<file path="src/rtl/cp0_def_pkg.sv">
// rtl/cp0_def_pkg.sv - shared cp0 widths and exception codes
package cp0_def_pkg;

    localparam int EXC_CODE_WIDTH = 5;
    localparam int INT_MASK_WIDTH = 8;

    localparam logic [EXC_CODE_WIDTH-1:0] EC_INT     = 5'd0;
    localparam logic [EXC_CODE_WIDTH-1:0] EC_TLB_MOD = 5'd1;
    localparam logic [EXC_CODE_WIDTH-1:0] EC_TLBL    = 5'd2;
    localparam logic [EXC_CODE_WIDTH-1:0] EC_TLBS    = 5'd3;
    localparam logic [EXC_CODE_WIDTH-1:0] EC_ADEL    = 5'd4;
    localparam logic [EXC_CODE_WIDTH-1:0] EC_ADES    = 5'd5;
    localparam logic [EXC_CODE_WIDTH-1:0] EC_SYSCALL = 5'd8;
    localparam logic [EXC_CODE_WIDTH-1:0] EC_RI      = 5'd10;
    localparam logic [EXC_CODE_WIDTH-1:0] EC_NONE    = 5'd30;
    localparam logic [EXC_CODE_WIDTH-1:0] EC_ERET    = 5'd31;

endpackage

</file>
<file path="src/rtl/int_sync.sv">
// rtl/int_sync.sv - multi-stage synchroniser for asynchronous interrupt lines
module int_sync #(
    parameter int WIDTH  = 6,
    parameter int STAGES = 2
) (
    input  logic             clk,
    input  logic             rst,
    input  logic [WIDTH-1:0] d,
    output logic [WIDTH-1:0] q
);

    logic [WIDTH-1:0] chain [STAGES];

    always_ff @(posedge clk) begin
        if (rst) begin
            for (int i = 0; i < STAGES; i++) begin
                chain[i] <= '0;
            end
        end else begin
            chain[0] <= d;
            for (int i = 1; i < STAGES; i++) begin
                chain[i] <= chain[i-1];
            end
        end
    end

    assign q = chain[STAGES-1];

endmodule

</file>
<file path="src/rtl/exc_arbiter.sv">
// rtl/exc_arbiter.sv - MEM-stage exception/interrupt arbiter feeding cp0
module exc_arbiter
    import cp0_def_pkg::*;
#(
    parameter int HW_INT_W    = 6,
    parameter int SYNC_STAGES = 2
) (
    input  logic                      clk,
    input  logic                      rst,
    input  logic [31:0]               status,
    input  logic [1:0]                sw_int,
    input  logic [HW_INT_W-1:0]       hw_int,
    input  logic                      int_timer_req,
    input  logic                      mem_insn_valid,
    input  logic [31:0]               mem_pc,
    input  logic                      mem_in_delay_slot,
    input  logic [EXC_CODE_WIDTH-1:0] mem_exc_code,
    input  logic [31:0]               mem_badvaddr,
    input  logic                      mem_eret,
    input  logic                      exc_jmp_flag,
    output logic [EXC_CODE_WIDTH-1:0] exc_code,
    output logic [31:0]               exc_epc,
    output logic [31:0]               exc_badvaddr,
    output logic [INT_MASK_WIDTH-1:0] cause_ip,
    output logic                      pipe_stall,
    output logic                      pipe_flush
);

    typedef enum logic [1:0] {
        ST_IDLE  = 2'd0,
        ST_ISSUE = 2'd1,
        ST_WAIT  = 2'd2
    } state_t;

    state_t                    state, state_next;
    logic [HW_INT_W-1:0]       hw_sync;
    logic                      int_pend;
    logic                      detect;
    logic [EXC_CODE_WIDTH-1:0] sel_code;
    logic [31:0]               sel_epc;
    logic [31:0]               sel_badvaddr;
    logic [31:0]               commit_epc;
    logic                      unused_status;

    int_sync #(
        .WIDTH  (HW_INT_W),
        .STAGES (SYNC_STAGES)
    ) u_int_sync (
        .clk (clk),
        .rst (rst),
        .d   (hw_int),
        .q   (hw_sync)
    );

    // Timer shares the top hardware line, so it bypasses the synchroniser.
    always_ff @(posedge clk) begin
        if (rst) begin
            cause_ip <= '0;
        end else begin
            cause_ip <= {hw_sync[HW_INT_W-1] | int_timer_req, hw_sync[HW_INT_W-2:0], sw_int};
        end
    end

    assign int_pend      = status[0] & ~status[1] & (|(cause_ip & status[15:8]));
    assign commit_epc    = mem_in_delay_slot ? (mem_pc - 32'd4) : mem_pc;
    assign unused_status = ^{status[31:16], status[7:2]};

    always_ff @(posedge clk) begin
        if (rst) begin
            state <= ST_IDLE;
        end else begin
            state <= state_next;
        end
    end

    always_comb begin
        state_next   = state;
        detect       = 1'b0;
        sel_code     = EC_NONE;
        sel_epc      = '0;
        sel_badvaddr = '0;
        pipe_flush   = 1'b0;
        case (state)
            ST_IDLE: begin
                if (mem_insn_valid) begin
                    if (int_pend) begin
                        detect   = 1'b1;
                        sel_code = EC_INT;
                        sel_epc  = commit_epc;
                    end else if (mem_exc_code != EC_NONE) begin
                        detect       = 1'b1;
                        sel_code     = mem_exc_code;
                        sel_epc      = commit_epc;
                        sel_badvaddr = mem_badvaddr;
                    end else if (mem_eret) begin
                        detect   = 1'b1;
                        sel_code = EC_ERET;
                    end
                end
                if (detect) begin
                    state_next = ST_ISSUE;
                end
            end
            ST_ISSUE: begin
                state_next = ST_WAIT;
            end
            ST_WAIT: begin
                if (exc_jmp_flag) begin
                    pipe_flush = 1'b1;
                    state_next = ST_IDLE;
                end
            end
            default: begin
                state_next = ST_IDLE;
            end
        endcase
    end

    assign pipe_stall = (state != ST_IDLE) | detect;

    // exc_code is live only during ISSUE; epc/badvaddr hold until the next event.
    always_ff @(posedge clk) begin
        if (rst) begin
            exc_code     <= EC_NONE;
            exc_epc      <= '0;
            exc_badvaddr <= '0;
        end else if (detect) begin
            exc_code     <= sel_code;
            exc_epc      <= sel_epc;
            exc_badvaddr <= sel_badvaddr;
        end else begin
            exc_code     <= EC_NONE;
        end
    end

endmodule

</file>
<file path="config.mk">
export PLATFORM = ihp-sg13g2
export DESIGN_NAME = exc_arbiter
export DESIGN_NICKNAME = d
export VERILOG_FILES = /design/src/rtl/cp0_def_pkg.sv /design/src/rtl/int_sync.sv /design/src/rtl/exc_arbiter.sv
export SDC_FILE = /design/constraint.sdc
export NUM_CORES = 1
export LEC_CHECK = 0
export ABC_AREA = 1
export BUFFER_PORTS_ARGS = -buffer_cell sg13g2_buf_4
export CORE_MARGIN = 18
export CORE_UTILIZATION = 50
export CTS_BUF_LIST = sg13g2_buf_16
export DETAILED_ROUTE_END_ITERATION = 16
export PLACE_DENSITY = 0.83
export SLEW_MARGIN = 10
export SYNTH_ARGS = -nofsm -noshare
export SYNTH_HDL_FRONTEND = slang
export SYNTH_SLANG_ARGS = --single-unit
</file>
<file path="constraint.sdc">
create_clock -name clk -period 1.35 [get_ports clk]
set_input_delay 0 -clock clk [delete_from_list [all_inputs] [get_ports clk]]
set_output_delay 0 -clock clk [all_outputs]
set_load 0.05 [all_outputs]
</file>
## Word level (Yosys, flattened, before mapping)

Memories as Yosys holds them, arrays and structs flattened.
Index checks and enable logic that the tools add are counted.

| operators by class | value |
|---|---|
| $add $sub $neg | 1 |
| equal/unequal tests | 5 |
| multiplexer cells | 28 |
| bitwise operators | 11 |
| reduce and logical (&&, ||, !) cells | 6 |

Operators with widths:

| operator | count |
|---|---|
| $mux 32 | 9 |
| $sub 32x3->32 const B | 1 |
| $mux 1 | 12 |
| $mux 6 | 2 |
| $mux 5 | 2 |
| $and 8x8->8 | 1 |
| $reduce_or 8->1 | 1 |
| $pmux 2 s3 | 1 |
| $ne 5x5->1 const B | 1 |
| $reduce_or 5->1 | 1 |
| $mux 2 | 2 |
| $ne 2x2->1 const B | 2 |
| $not 1->1 | 4 |
| $or 1x1->1 | 4 |
| $reduce_or 4->1 | 1 |
| $and 1x1->1 | 2 |
| $eq 2x1->1 const B | 1 |
| $eq 2x2->1 const B | 1 |
| $logic_not 2->1 | 1 |
| $reduce_and 2->1 | 1 |
| $reduce_bool 2->1 | 1 |

| storage, ports and cells | value |
|---|---|
| register bits after elaboration | 79 |
| bits in writable memories | 12 |
| input port bits | 116 |
| output and inout port bits | 79 |
| word-level logic and storage cells | 58 |
| memories | 1 |

Memory list:

| memory | words | bits a word | rd ports | clocked after Yosys merged registers in | write ports | RTL line | source |
|---|---|---|---|---|---|---|---|
| u_int_sync.chain | 2 | 6 | 2 | 0 | 2 | int_sync.sv:12 | `logic [WIDTH-1:0] chain [STAGES];` |

## Depth between registers and ports, before layout

Gate-level depths: netlist (run 1).

| logic depth | value |
|---|---|
| depth in word-level cells | 9 |
| gate-level depth with buffers | 12 |
| mapped depth without buffers | 11 |

## Hierarchy

Synthesis (run 1) repeated with hierarchy kept, for this count alone.

| unflattened totals | value |
|---|---|
| cell total of the unflattened synthesis | 489 |
| area, all modules | 7738.4 sq um |

Modules (own cells, without submodules):

| module | instances | cells an instance | area each (sq um) | seq. area each (sq um) |
|---|---|---|---|---|
| exc_arbiter | 1 | 445 | 6865.7 | 3870.1 |
| int_sync | 1 | 44 | 872.7 | 587.9 |

## Least setup slack after synthesis (run 1)

OpenSTA, ideal clock, no wires.

| timing path | value |
|---|---|
| path kind | reg2reg |
| from | register cause_ip[2] |
| to | register exc_badvaddr[31] |
| library setup time | 0.127 ns |
| arrival | 1.112 ns |
| data required time | 1.223 ns |
| slack | 0.111 ns |
| stages on the path, launching flop included | 13 |
| buffers on the path | 3 |
| clock period less this slack | 1.239 ns |
| path through | dfrbpq_1 -> nand2_1 -> nand2_1 -> nor2_1 -> nand2_1 -> nand3b_1 -> buf_2 -> nand3b_1 -> nand2b_2 -> buf_8 -> buf_4 -> nand2_1 -> a21oi_1 |

| on the way | value |
|---|---|
| word-level cells in the longest chain between the ends | 7 |
| elaborated cells on any way between the ends | 10 |
| those cells by class | mux (7); bitwise (2); reduce/logical (1) |

RTL lines:

| element | RTL line | source |
|---|---|---|
| start, declared | exc_arbiter.sv:24 | `output logic [INT_MASK_WIDTH-1:0] cause_ip,` |
| start signal, assigned | exc_arbiter.sv:60 | `cause_ip <= {hw_sync[HW_INT_W-1] \| int_timer_req, hw_sync[HW_INT_W-2:0], sw_int};` |
| $and 8x8->8 (*) | exc_arbiter.sv:64 | `assign int_pend = status[0] & ~status[1] & (\|(cause_ip & status[15:8]));` |
| $reduce_or 8->1 (*) | exc_arbiter.sv:64 |  |
| $and 1x1->1 (*) | exc_arbiter.sv:64 |  |
| $mux 1 | exc_arbiter.sv:86 | `if (int_pend) begin` |
| $mux 1 | exc_arbiter.sv:85 | `if (mem_insn_valid) begin` |
| $mux 1 (2 in a row) | exc_arbiter.sv:83 | `case (state)` |
| end signal, assigned | exc_arbiter.sv:130 | `exc_badvaddr <= sel_badvaddr;` |
| end, declared | exc_arbiter.sv:23 | `output logic [31:0] exc_badvaddr,` |

Mark *: on every way between the ends. The rest lies on a longest branch, timed or not. The select of a mux whose other input is x is not followed.
A chain may end at the register's enable or synchronous reset.

## Final worst setup path (run 1)

| timing path | value |
|---|---|
| from | register cause_ip[4] |
| to | register exc_code[3] |

| on the way | value |
|---|---|
| word-level cells in the longest chain between the ends | 9 |
| elaborated cells on any way between the ends | 10 |
| those cells by class | mux (5); bitwise (3); reduce/logical (2) |

RTL lines:

| element | RTL line | source |
|---|---|---|
| $and 8x8->8 (*) | exc_arbiter.sv:64 |  |
| $reduce_or 8->1 (*) | exc_arbiter.sv:64 |  |
| $and 1x1->1 (*) | exc_arbiter.sv:64 |  |
| $mux 1 | exc_arbiter.sv:86 |  |
| $mux 1 | exc_arbiter.sv:85 |  |
| $mux 1 (2 in a row) | exc_arbiter.sv:83 |  |
| $not 1->1 (no line) | -- |  |
| $reduce_or 4->1 (no line) | -- |  |
| end signal, assigned | exc_arbiter.sv:128 | `exc_code <= sel_code;` |
| end, declared | exc_arbiter.sv:21 | `output logic [EXC_CODE_WIDTH-1:0] exc_code,` |

Marks and branches as above.

==> reports/results.md, run 1 <==
## Floorplan
• **area inside the core boundary** 0.0152 mm2
• **Die X** 162 um
• **Die H** 162 um
• **# Taps** 0
• **DIE AREA** 0.0261 mm2
• **row count** 32
• **Boundary Pins** 195
• **starting density of the core** 52.0%

## Setup path
• **required time of the critical path** 1440 ps
• **buffer and inverter count on the worst path** 2
• **arrival time of the worst setup path** 1510 ps
• **type of the worst setup path** flop to flop
• **Slowest cell on crit path** sg13g2_nand3b_1
• **cell class contributing the biggest share of worst-path delay** simple AND/OR/NAND/NOR gates
• **worst-case register-to-register setup slack** -70 ps
• **slowest cell delay on critical path** 210 ps
• **ordered list of cells on the worst path** nand2_1, nand2_1, nor2_2, nand2_2, nand3b_1, nand3b_1, nand2b_2, buf_1, buf_8, nor2_2, o21ai_1
• **endpoint kind of the worst setup timing path** flop
• **Worst Path Max Fanout** 8
• **category of the worst setup path launch point** flop

## Job
• **number of maximum-capacitance constraint violations** 0

## Power
• **Static Leak** 269 nW
• **switching power summed over all nets** 0.00161 W
• **worst vdd ir** 7.55 mV
• **logic gate share of total power** 15.2%
• **register share of total power** 49.9%
• **clock share of power** 34.9%
• **Power Density** 588 mW/mm2
• **Int Power** 0.00618 W
• **Sw Ratio** 20.6%

## Final layout
• **commonest non-fill, non-tap cell in the layout** sg13g2_buf_4
• **share of post-route cells with drive strength above 1** 31.4%
• **fin cells** 867
• **most frequent cells in the layout** sg13g2_buf_4 (174), sg13g2_nand2_1 (101), sg13g2_tiehi (91)
• **number of nets in the layout** 980
• **number of fill cells in the layout** 432
• **Antenna diodes** 0
• **flip-flop and latch area** 0.00447 mm2
• **combined area of the multi-input logic cells** 0.00317 mm2
• **Synth-to-Final Area Change** 68.2%

## Timing
• **total negative slack** -1170 ps
• **largest clock skew in the final design** 7.41 ps
• **final setup violating endpoints** 39
• **unrepaired setup endpoints after global routing** true
• **number of max-fanout violations in the final report** 1
• **Fmax achieved** 0.703 GHz
• **final count of pins violating max slew** 0
• **minimum clock period after layout** 1420 ps
• **Max-slew headroom** 90.8%
• **slew at the pin closest to its max-slew limit** 232 ps
• **Tcrit/Tclk final** 105%
• **number of failing hold endpoints at the final stage** 0
• **Worst Slack Setup Final** -71.6 ps

## Clocking
• **cts bufs inserted** 17
• **clock transition time at the flip-flop clock pins of the worst setup and hold paths** 30 ps
• **TritonCTS clock tree** done
• **Longest Clk Path Bufs** 2
• **H-tree lvl count** 4
• **Worst-Skew Late Latency** 220 ps
• **clock tree root driver cell** sg13g2_buf_16
• **number of sinks handled by clock tree synthesis** 91

## Synth
• **cells taking the most area after synthesis** sg13g2_dfrbpq_1 (57%), sg13g2_nand2_1 (11%), sg13g2_a21oi_1 (7.9%), sg13g2_nand3_1 (4.7%), sg13g2_nor2b_1 (2.9%)
• **flip-flop and latch count after synthesis** 91
• **portion of synthesized cell area occupied by the leading cell type** 56.6%
• **Warnings, synthesis** 1
• **cell area after technology mapping** 0.00788 mm2
• **number of distinct library cells after synthesis** 29
• **sequential-to-total area share from yosys stat** 56.6%
• **Post-Syn Area per Cell** 15.7 um2
• **leading area contributor after synthesis** sg13g2_dfrbpq_1
• **cell count after synthesis** 501

## Global route
• **antenna violations before repair** 0
• **vias in the first global route** 4852
• **total grt overflow** 0
• **wire length of the first global-routing pass** 36200 um
• **overall track demand over capacity in global routing** 12.5%
• **largest net degree at the start of global routing** 17

## Drt
• **number of detailed-route iterations in the first pass** 7
• **drt wl/cell** 31.9 um
• **Final ANT Viol Nets** 0
• **Vias** 5219
• **routed via count divided by cell count** 6.02
• **count of unresolved DRC violations after routing** 0
• **number of violations reported at the end of detailed-routing iteration 0** 534
• **Detailed Route WL** 27700 um

## Placement
• **Buffers on Ports** 172
• **Detailed Place HPWL** 15500 um
• **cell count after placement** 783
• **final estimated routing congestion in global placement** 0.548

## Status
• **outcome** finished, violations left
• **violated checks** fanout limit, setup timing

## Worst hold path
• **path type of the worst min-delay path** primary input to flop

-- cell type report --
cell class | instances | area share (%)
Multi-Input combinational cell | 348 | 23.9
Clock buffer | 17 | 5.82
Tie cell | 91 | 4.98
Timing Repair Buffer | 281 | 30.0
Sequential cell | 91 | 33.7
Clock inverter | 5 | 0.205
Inverter | 34 | 1.41
-- power groups by stage --
stage / clock [W] / sequential (W) / combinational, W
after global placement: 0 / 0.00390 / 0.000932
after detailed placement: 0 / 0.00390 / 0.000949
after floorplan: 0 / 0.00411 / 0.000283
final: 0.00272 / 0.00389 / 0.00118
after global routing: 0.00283 / 0.00390 / 0.00124
after CTS: 0.00270 / 0.00388 / 0.00105
-- logic make-up (layout without fill, tap and decap cells) --
kind of cell	after synthesis	count (layout)	share of synthesized area (%)
other	1	91	0.0921
buffers and inverters	61	337	5.52
AO/OA/AOI/OAI	92	92	10.7
flip-flops	91	91	56.6
AND/OR/NAND/NOR	253	253	26.5
XOR/XNOR	3	3	0.552
-- synthesized netlist by cell type, drive strengths merged --
cell type	n
o21ai	21
buf	27
inv	34
tiehi	1
nor2	32
nand2	125
dfrbpq	91
nand2b	8
nor4	4
nor2b	26
nand3	41
and2	2
xnor2	3
a21oi	71
nor3	8
and3	1
nand3b	3
nand4	3
-- through the flow --
step	power, W	area, um2	utilization, %	setup WS, ps	hold WS [ps]
detailed placement	0.00485	11300	74.4	-36.1	156
global route	0.00797	13300	87.5	-163	46.4
global placement	0.00483	11300	74.4	35.2	154
floorplan	0.00439	8530	-	111	90.1
CTS	0.00762	12900	85.0	12.1	3.55
finish	0.00779	13300	87.5	-71.6	18.4
-- registers in the layout, summed over array words and instances (netlist names) --
register,flops
exc_epc,32
state,2
exc_code,5
exc_badvaddr,32
u_int_sync.chain,12
cause_ip,8
-- timing repair --
item | CTS | global route
hold buffers | 49 | 1
setup buffers | 1 | 14
pin swaps | 1 | 30
endpoints found under the setup margin | 26 | 69
hold endpoints to repair | 50 | 1
gates resized for setup | 2 | 64
gates cloned | 0 | 0
-- path summary, 6_finish.rpt --
check,cells after the start,endpoint,startpoint
max reg2reg,11,exc_code[3],cause_ip[4]
max,11,exc_code[3],cause_ip[4]
min,3,exc_code[0],mem_eret
min reg2reg,1,u_int_sync.chain[0][11],u_int_sync.chain[0][5]
-- tightest hold or removal path: stages --
cell	delay (ps)
sg13g2_buf_4	60
sg13g2_a21oi_1	90
sg13g2_nor4_2	40
-- layer usage --
metal   routed length (um)  GRT usage (%)
Metal2               13900           33.6
Metal5                 105              0
Metal4                2890           1.34
Metal3               10800           17.2
No activity file was read; power rests on OpenSTA's default activity.
==> inputs of run 2 (changes only) <==
--- a/config.mk
+++ b/config.mk
@@ -8,10 +8,10 @@
 export ABC_AREA = 1
 export BUFFER_PORTS_ARGS = -buffer_cell sg13g2_buf_4
 export CORE_MARGIN = 18
-export CORE_UTILIZATION = 50
+export CORE_UTILIZATION = 45
 export CTS_BUF_LIST = sg13g2_buf_16
 export DETAILED_ROUTE_END_ITERATION = 16
-export PLACE_DENSITY = 0.83
+export PLACE_DENSITY = 0.78
 export SLEW_MARGIN = 10
 export SYNTH_ARGS = -nofsm -noshare
 export SYNTH_HDL_FRONTEND = slang
==> constraint.sdc (replaced) <==
create_clock -name clk -period 1.3 [get_ports clk]
set_input_delay 0 -clock clk [delete_from_list [all_inputs] [get_ports clk]]
set_output_delay 0 -clock clk [all_outputs]
set_load 0.05 [all_outputs]
==> run 2 against run 1 <==
Design area is 0.45% lower; the run ends with fanout limit unresolved; critical path depth is 1 lower; flip-flop and latch count did not move; critical endpoint is now exc_badvaddr[21]; critical path type is now primary input to flop.
==> reports/results.md, run 2 (synthesis results as in run 1) <==
## Final layout
• **share of post-route cells with drive strength above 1** 30.3%
• **Synth-to-Final Area Change** 67.5%
• **most frequent cells in the layout** sg13g2_buf_4 (173), sg13g2_nand2_1 (107), sg13g2_tiehi (91)
• **final standard cell utilization of the core** 77.8%
• **fin cells** 861
• **post-route cell area** 0.0132 mm2
• **Antenna diodes** 0
• **number of fill cells in the layout** 638
• **commonest non-fill, non-tap cell in the layout** sg13g2_buf_4
• **largest registers** exc_badvaddr: 32 flops, exc_epc: 32 flops, u_int_sync.chain: 12 flops
• **number of nets in the layout** 974

## Clocking
• **clock tree root driver cell** sg13g2_buf_16
• **Worst-Skew Late Latency** 210 ps
• **TritonCTS clock tree** done
• **Longest Clk Path Bufs** 2
• **clock transition time at the flip-flop clock pins of the worst setup and hold paths** 20 ps
• **number of sinks handled by clock tree synthesis** 91
• **H-tree lvl count** 4
• **cts bufs inserted** 17

## Power
• **Int Power** 0.00643 W
• **total power consumption of the routed design** 0.00801 W
• **clock share of power** 34.9%
• **worst vdd ir** 13.5 mV
• **Static Leak** 375 nW
• **logic gate share of total power** 14.7%
• **Sw Ratio** 19.8%
• **Power Density** 607 mW/mm2
• **register share of total power** 50.4%
• **switching power summed over all nets** 0.00158 W

## Setup path
• **endpoint kind of the worst setup timing path** flop
• **arrival time of the worst setup path** 1350 ps
• **Worst Path Max Fanout** 8
• **required time of the critical path** 1370 ps
• **category of the worst setup path launch point** primary input
• **type of the worst setup path** primary input to flop

## Floorplan
• **Die H** 168 um
• **starting density of the core** 46.5%
• **Die X** 168 um
• **# Taps** 0
• **row count** 34
• **DIE AREA** 0.0283 mm2
• **Boundary Pins** 195
• **area inside the core boundary** 0.0170 mm2

## Timing
• **unrepaired setup endpoints after global routing** true
• **Max-slew headroom** 91.2%
• **Tcrit/Tclk final** 98.2%
• **number of max-fanout violations in the final report** 1
• **largest clock skew in the final design** 6.17 ps
• **slew at the pin closest to its max-slew limit** 222 ps
• **Fmax achieved** 0.783 GHz
• **hold slack final** 10.8 ps
• **number of failing hold endpoints at the final stage** 0
• **final count of pins violating max slew** 0
• **final setup violating endpoints** 0
• **minimum clock period after layout** 1280 ps

## Status
• **violated checks** fanout limit
• **outcome** finished, violations left

## Global route
• **wire length of the first global-routing pass** 33200 um
• **total grt overflow** 0
• **overall track demand over capacity in global routing** 10.5%
• **antenna violations before repair** 0
• **largest net degree at the start of global routing** 17
• **vias in the first global route** 4614

## Drt
• **Final ANT Viol Nets** 0
• **drt wl/cell** 26.1 um
• **count of unresolved DRC violations after routing** 0
• **number of violations reported at the end of detailed-routing iteration 0** 287
• **number of detailed-route iterations in the first pass** 5
• **Detailed Route WL** 22500 um
• **Vias** 4623
• **routed via count divided by cell count** 5.37

## Placement
• **cell count after placement** 784
• **final estimated routing congestion in global placement** 0.554
• **Buffers on Ports** 172
• **placed instance area** 0.0113 mm2
• **Detailed Place HPWL** 15700 um

## Job
• **number of maximum-capacitance constraint violations** 0

## Worst hold path
• **path type of the worst min-delay path** primary input to flop

run 2: path summary, 6_finish.rpt:
kind	startpoint	endpoint	slack (ps)	cells after the start
setup / recovery	mem_exc_code[4]	exc_badvaddr[21]	20	10
hold / removal	mem_badvaddr[3]	exc_badvaddr[3]	10	3
setup reg to reg	cause_ip[5]	state[0]	30	10
hold reg to reg	u_int_sync.chain[0][1]	u_int_sync.chain[0][7]	250	1
run 2: routing by layer:
| layer | vias to the layer above | wire (um) | global-route usage (%) |
|---|---|---|---|
| Metal5 | - | 0 | 0 |
| Metal4 | 0 | 902 | 0.419 |
| Metal3 | 152 | 9480 | 15.3 |
| Metal2 | 2135 | 12100 | 27.8 |
| Metal1 | 2336 | - | - |
run 2: critical path, cell delays in order:
cell and delay [ps]:
sg13g2_dlygate4sd3_1 370, sg13g2_buf_4 80, sg13g2_inv_1 70, sg13g2_nor4_2 70
sg13g2_buf_2 100, sg13g2_nor2_1 70, sg13g2_buf_1 160, sg13g2_buf_2 170
sg13g2_nand3_1 130, sg13g2_a21oi_1 130
run 2: cell type report:
| cell class | instances | area, um2 | share of cell area, % |
|---|---|---|---|
| inverters | 34 | 189 | 1.43 |
| repair buffers | 275 | 3990 | 30.2 |
| multi-input cells | 348 | 3100 | 23.5 |
| clock buffers | 17 | 771 | 5.84 |
| tie cells | 91 | 660 | 5.00 |
| flip-flops and latches | 91 | 4470 | 33.8 |
| clock inverters | 5 | 27.2 | 0.206 |
run 2: metrics by stage:
stage	setup slack, ps	setup TNS [ps]
floorplan	60.9	0
global placement	77.5	0
detailed placement	16.8	0
CTS	2.59	0
global route	-54.2	-620
finish	23.6	0
run 2: timing repair:
| action | CTS | global route |
|---|---|---|
| pin swaps | 0 | 8 |
| endpoints found under the hold margin | 51 | 0 |
| setup endpoints to repair | 4 | 68 |
| hold buffers | 50 | 0 |
| setup buffers | 0 | 6 |
| gates resized for setup | 2 | 59 |
run 2: power by group through the flow:
stage | combinational, W | clock (W) | sequential, W
4_1_cts | 0.00108 | 0.00280 | 0.00403
6_report | 0.00118 | 0.00280 | 0.00403
3_5_place_dp | 0.000978 | 0 | 0.00405
5_1_grt | 0.00125 | 0.00293 | 0.00404
2_1_floorplan | 0.000293 | 0 | 0.00426
3_3_place_gp | 0.000963 | 0 | 0.00405
==> inputs of run 3 (changes only) <==
--- a/config.mk
+++ b/config.mk
@@ -6,11 +6,11 @@
 export NUM_CORES = 1
 export LEC_CHECK = 0
 export ABC_AREA = 1
-export BUFFER_PORTS_ARGS = -buffer_cell sg13g2_buf_4
 export CORE_MARGIN = 18
-export CORE_UTILIZATION = 45
+export CORE_UTILIZATION = 56
 export CTS_BUF_LIST = sg13g2_buf_16
 export DETAILED_ROUTE_END_ITERATION = 16
+export DONT_BUFFER_PORTS = 1
 export PLACE_DENSITY = 0.78
 export SLEW_MARGIN = 10
 export SYNTH_ARGS = -nofsm -noshare
==> constraint.sdc (replaced) <==
create_clock -name clk -period 1.3 [get_ports clk]
set_input_delay 0.26 -clock clk [delete_from_list [all_inputs] [get_ports clk]]
set_output_delay 0.26 -clock clk [all_outputs]
set_load 0.05 [all_outputs]
==> run 3 against run 2 <==
The flow finishes with violations (fanout limit, setup timing); sequential share of layout area grew 10 points; utilization shrank 4.2 points; hold slack gained 100 ps; clock skew shrank 2.8 ps; global-route usage shrank 1.1 points; sequential power grew 5.7%; die area shrank 16%; highest routed layer is now Metal5.
==> reports/results.md, run 3 (synthesis results as in run 1) <==
## Clocking
• **clock transition time at the flip-flop clock pins of the worst setup and hold paths** 30 ps
• **number of sinks handled by clock tree synthesis** 91
• **TritonCTS clock tree** done
• **clock tree root driver cell** sg13g2_buf_16
• **CTS Hold Buffers Added** 0
• **Worst-Skew Late Latency** 210 ps
• **Longest Clk Path Bufs** 2
• **H-tree lvl count** 4
• **cts bufs inserted** 17

## Drt
• **Vias** 3655
• **number of detailed-route iterations in the first pass** 4
• **routed via count divided by cell count** 5.56
• **number of violations reported at the end of detailed-routing iteration 0** 164
• **Metal4 layer wire length in the routed design** 603 um
• **Final ANT Viol Nets** 0
• **Metal3 routed wirelength** 7020 um
• **Detailed Route WL** 16700 um
• **count of unresolved DRC violations after routing** 0
• **drt wl/cell** 25.4 um
• **Metal2 routed wirelength after detailed routing** 9030 um

## Timing
• **largest clock skew in the final design** 3.39 ps
• **slew at the pin closest to its max-slew limit** 277 ps
• **final count of pins violating max slew** 0
• **number of max-fanout violations in the final report** 1
• **Max-slew headroom** 88.9%
• **Worst Slack Setup Final** -108 ps
• **Fmax achieved** 0.710 GHz
• **final setup violating endpoints** 1
• **Tcrit/Tclk final** 108%
• **minimum clock period after layout** 1410 ps
• **unrepaired setup endpoints after global routing** true
• **total negative slack** -108 ps
• **number of failing hold endpoints at the final stage** 0

## Status
• **violated checks** fanout limit, setup timing
• **outcome** finished, violations left

## Final layout
• **final standard cell utilization of the core** 73.6%
• **Synth-to-Final Area Change** 29.3%
• **most frequent cells in the layout** sg13g2_nand2_1 (102), sg13g2_tiehi (91), sg13g2_dfrbpq_1 (83)
• **largest registers** exc_badvaddr: 32 flops, exc_epc: 32 flops, u_int_sync.chain: 12 flops
• **number of nets in the layout** 760
• **commonest non-fill, non-tap cell in the layout** sg13g2_nand2_1
• **share of post-route cells with drive strength above 1** 17.2%
• **post-route cell area** 0.0102 mm2
• **Antenna diodes** 0

## Floorplan
• **Die H** 155 um
• **DIE AREA** 0.0239 mm2
• **row count** 31
• **Boundary Pins** 195
• **# Taps** 0
• **area inside the core boundary** 0.0138 mm2
• **starting density of the core** 57.0%
• **Die X** 155 um

## Worst hold path
• **path type of the worst min-delay path** primary input to flop

## Setup path
• **ordered list of cells on the worst path** nand2_1, nand2_2, nor2_2, nand2_2, nand3b_1, nand3b_1, buf_1, nand2_1, nand3_1, buf_8
• **Slowest cell on crit path** sg13g2_dfrbpq_2
• **slowest cell delay on critical path** 180 ps
• **Worst Path Max Fanout** 2
• **endpoint kind of the worst setup timing path** output port
• **type of the worst setup path** flop to output port
• **category of the worst setup path launch point** flop
• **arrival time of the worst setup path** 1150 ps
• **required time of the critical path** 1040 ps

## Global route
• **wire length of the first global-routing pass** 25100 um
• **total grt overflow** 0
• **antenna violations before repair** 0
• **vias in the first global route** 3535
• **overall track demand over capacity in global routing** 9.44%
• **largest net degree at the start of global routing** 88

## Placement
• **Detailed Place HPWL** 13200 um
• **placed instance area** 0.00901 mm2
• **post-placement worst setup slack** -90.7 ps
• **Buffers on Ports** 0
• **final estimated routing congestion in global placement** 0.538

## Job
• **number of maximum-capacitance constraint violations** 0

## Power
• **Static Leak** 298 nW
• **Power Density** 741 mW/mm2
• **worst vdd ir** 15.6 mV

==> run 3: cell types whose count changed in the layout (fill, tap and decap cells not counted), moves of 8 or more <==
cell | previous run | this run
sg13g2_a21oi_1 | 59 | 48
sg13g2_inv_1 | 37 | 48
sg13g2_dlygate4sd3_1 | 49 | 0
sg13g2_buf_4 | 173 | 2
sg13g2_a21oi_2 | 12 | 23
sg13g2_buf_8 | 12 | 20
==> run 3: power breakdown <==
part | internal (W) | switching, W | total (W)
registers | 0.00398 | 0.000281 | 0.00426
logic | 0.000232 | 0.000264 | 0.000496
clock network | 0.00192 | 0.000869 | 0.00279
==> run 3: path summary, 6_finish.rpt <==
| path | from | to | slack (ps) | cells after the start |
|---|---|---|---|---|
| worst min register to register | u_int_sync.chain[0][2] | u_int_sync.chain[0][8] | 250 | 1 |
| worst min-delay path | rst | exc_epc[18] | 110 | 1 |
| worst max register to register | cause_ip[3] | exc_badvaddr[5] | 10 | 12 |
| worst max-delay path | cause_ip[3] | pipe_stall | -110 | 10 |
==> run 3: repair_timing <==
action | in CTS | in global routing
setup buffers | 9 | 14
endpoints found under the setup margin | 3 | 71
resized for setup | 19 | 38
pin swaps | 13 | 10
==> run 3: final cells by class <==
| type | instances | area (um2) |
|---|---|---|
| clock buffer | 17 | 771 |
| tie | 91 | 660 |
| timing repair buffer | 61 | 833 |
| inverter | 34 | 187 |
| clock inverter | 15 | 81.6 |
| multi-input combinational | 348 | 3180 |
| sequential | 91 | 4470 |
| fill | 612 | 3650 |
==> run 3: routing by layer <==
metal / global-route usage (%) / share of wire, %
Metal2: 25.0 / 54
Metal3: 13.9 / 42
Metal5: 0 / 0.012
Metal4: 0.251 / 3.6
==> run 3: critical path: cells and delay by family, from the launching register on <==
family	cells	cell delay (ps)
and+or+nand+nor	8	540
buffers and inverters	2	210
DFF	1	180
==> run 3: through the flow <==
| stage | total power, W | hold WS (ps) | std cells |
|---|---|---|---|
| floorplan | 0.00456 | 246 | 591 |
| global placement | 0.00471 | 248 | 622 |
| detailed placement | 0.00472 | 249 | 622 |
| CTS | 0.00755 | 121 | 658 |
| global route | 0.00778 | 75.8 | 657 |
| finish | 0.00755 | 113 | 657 |
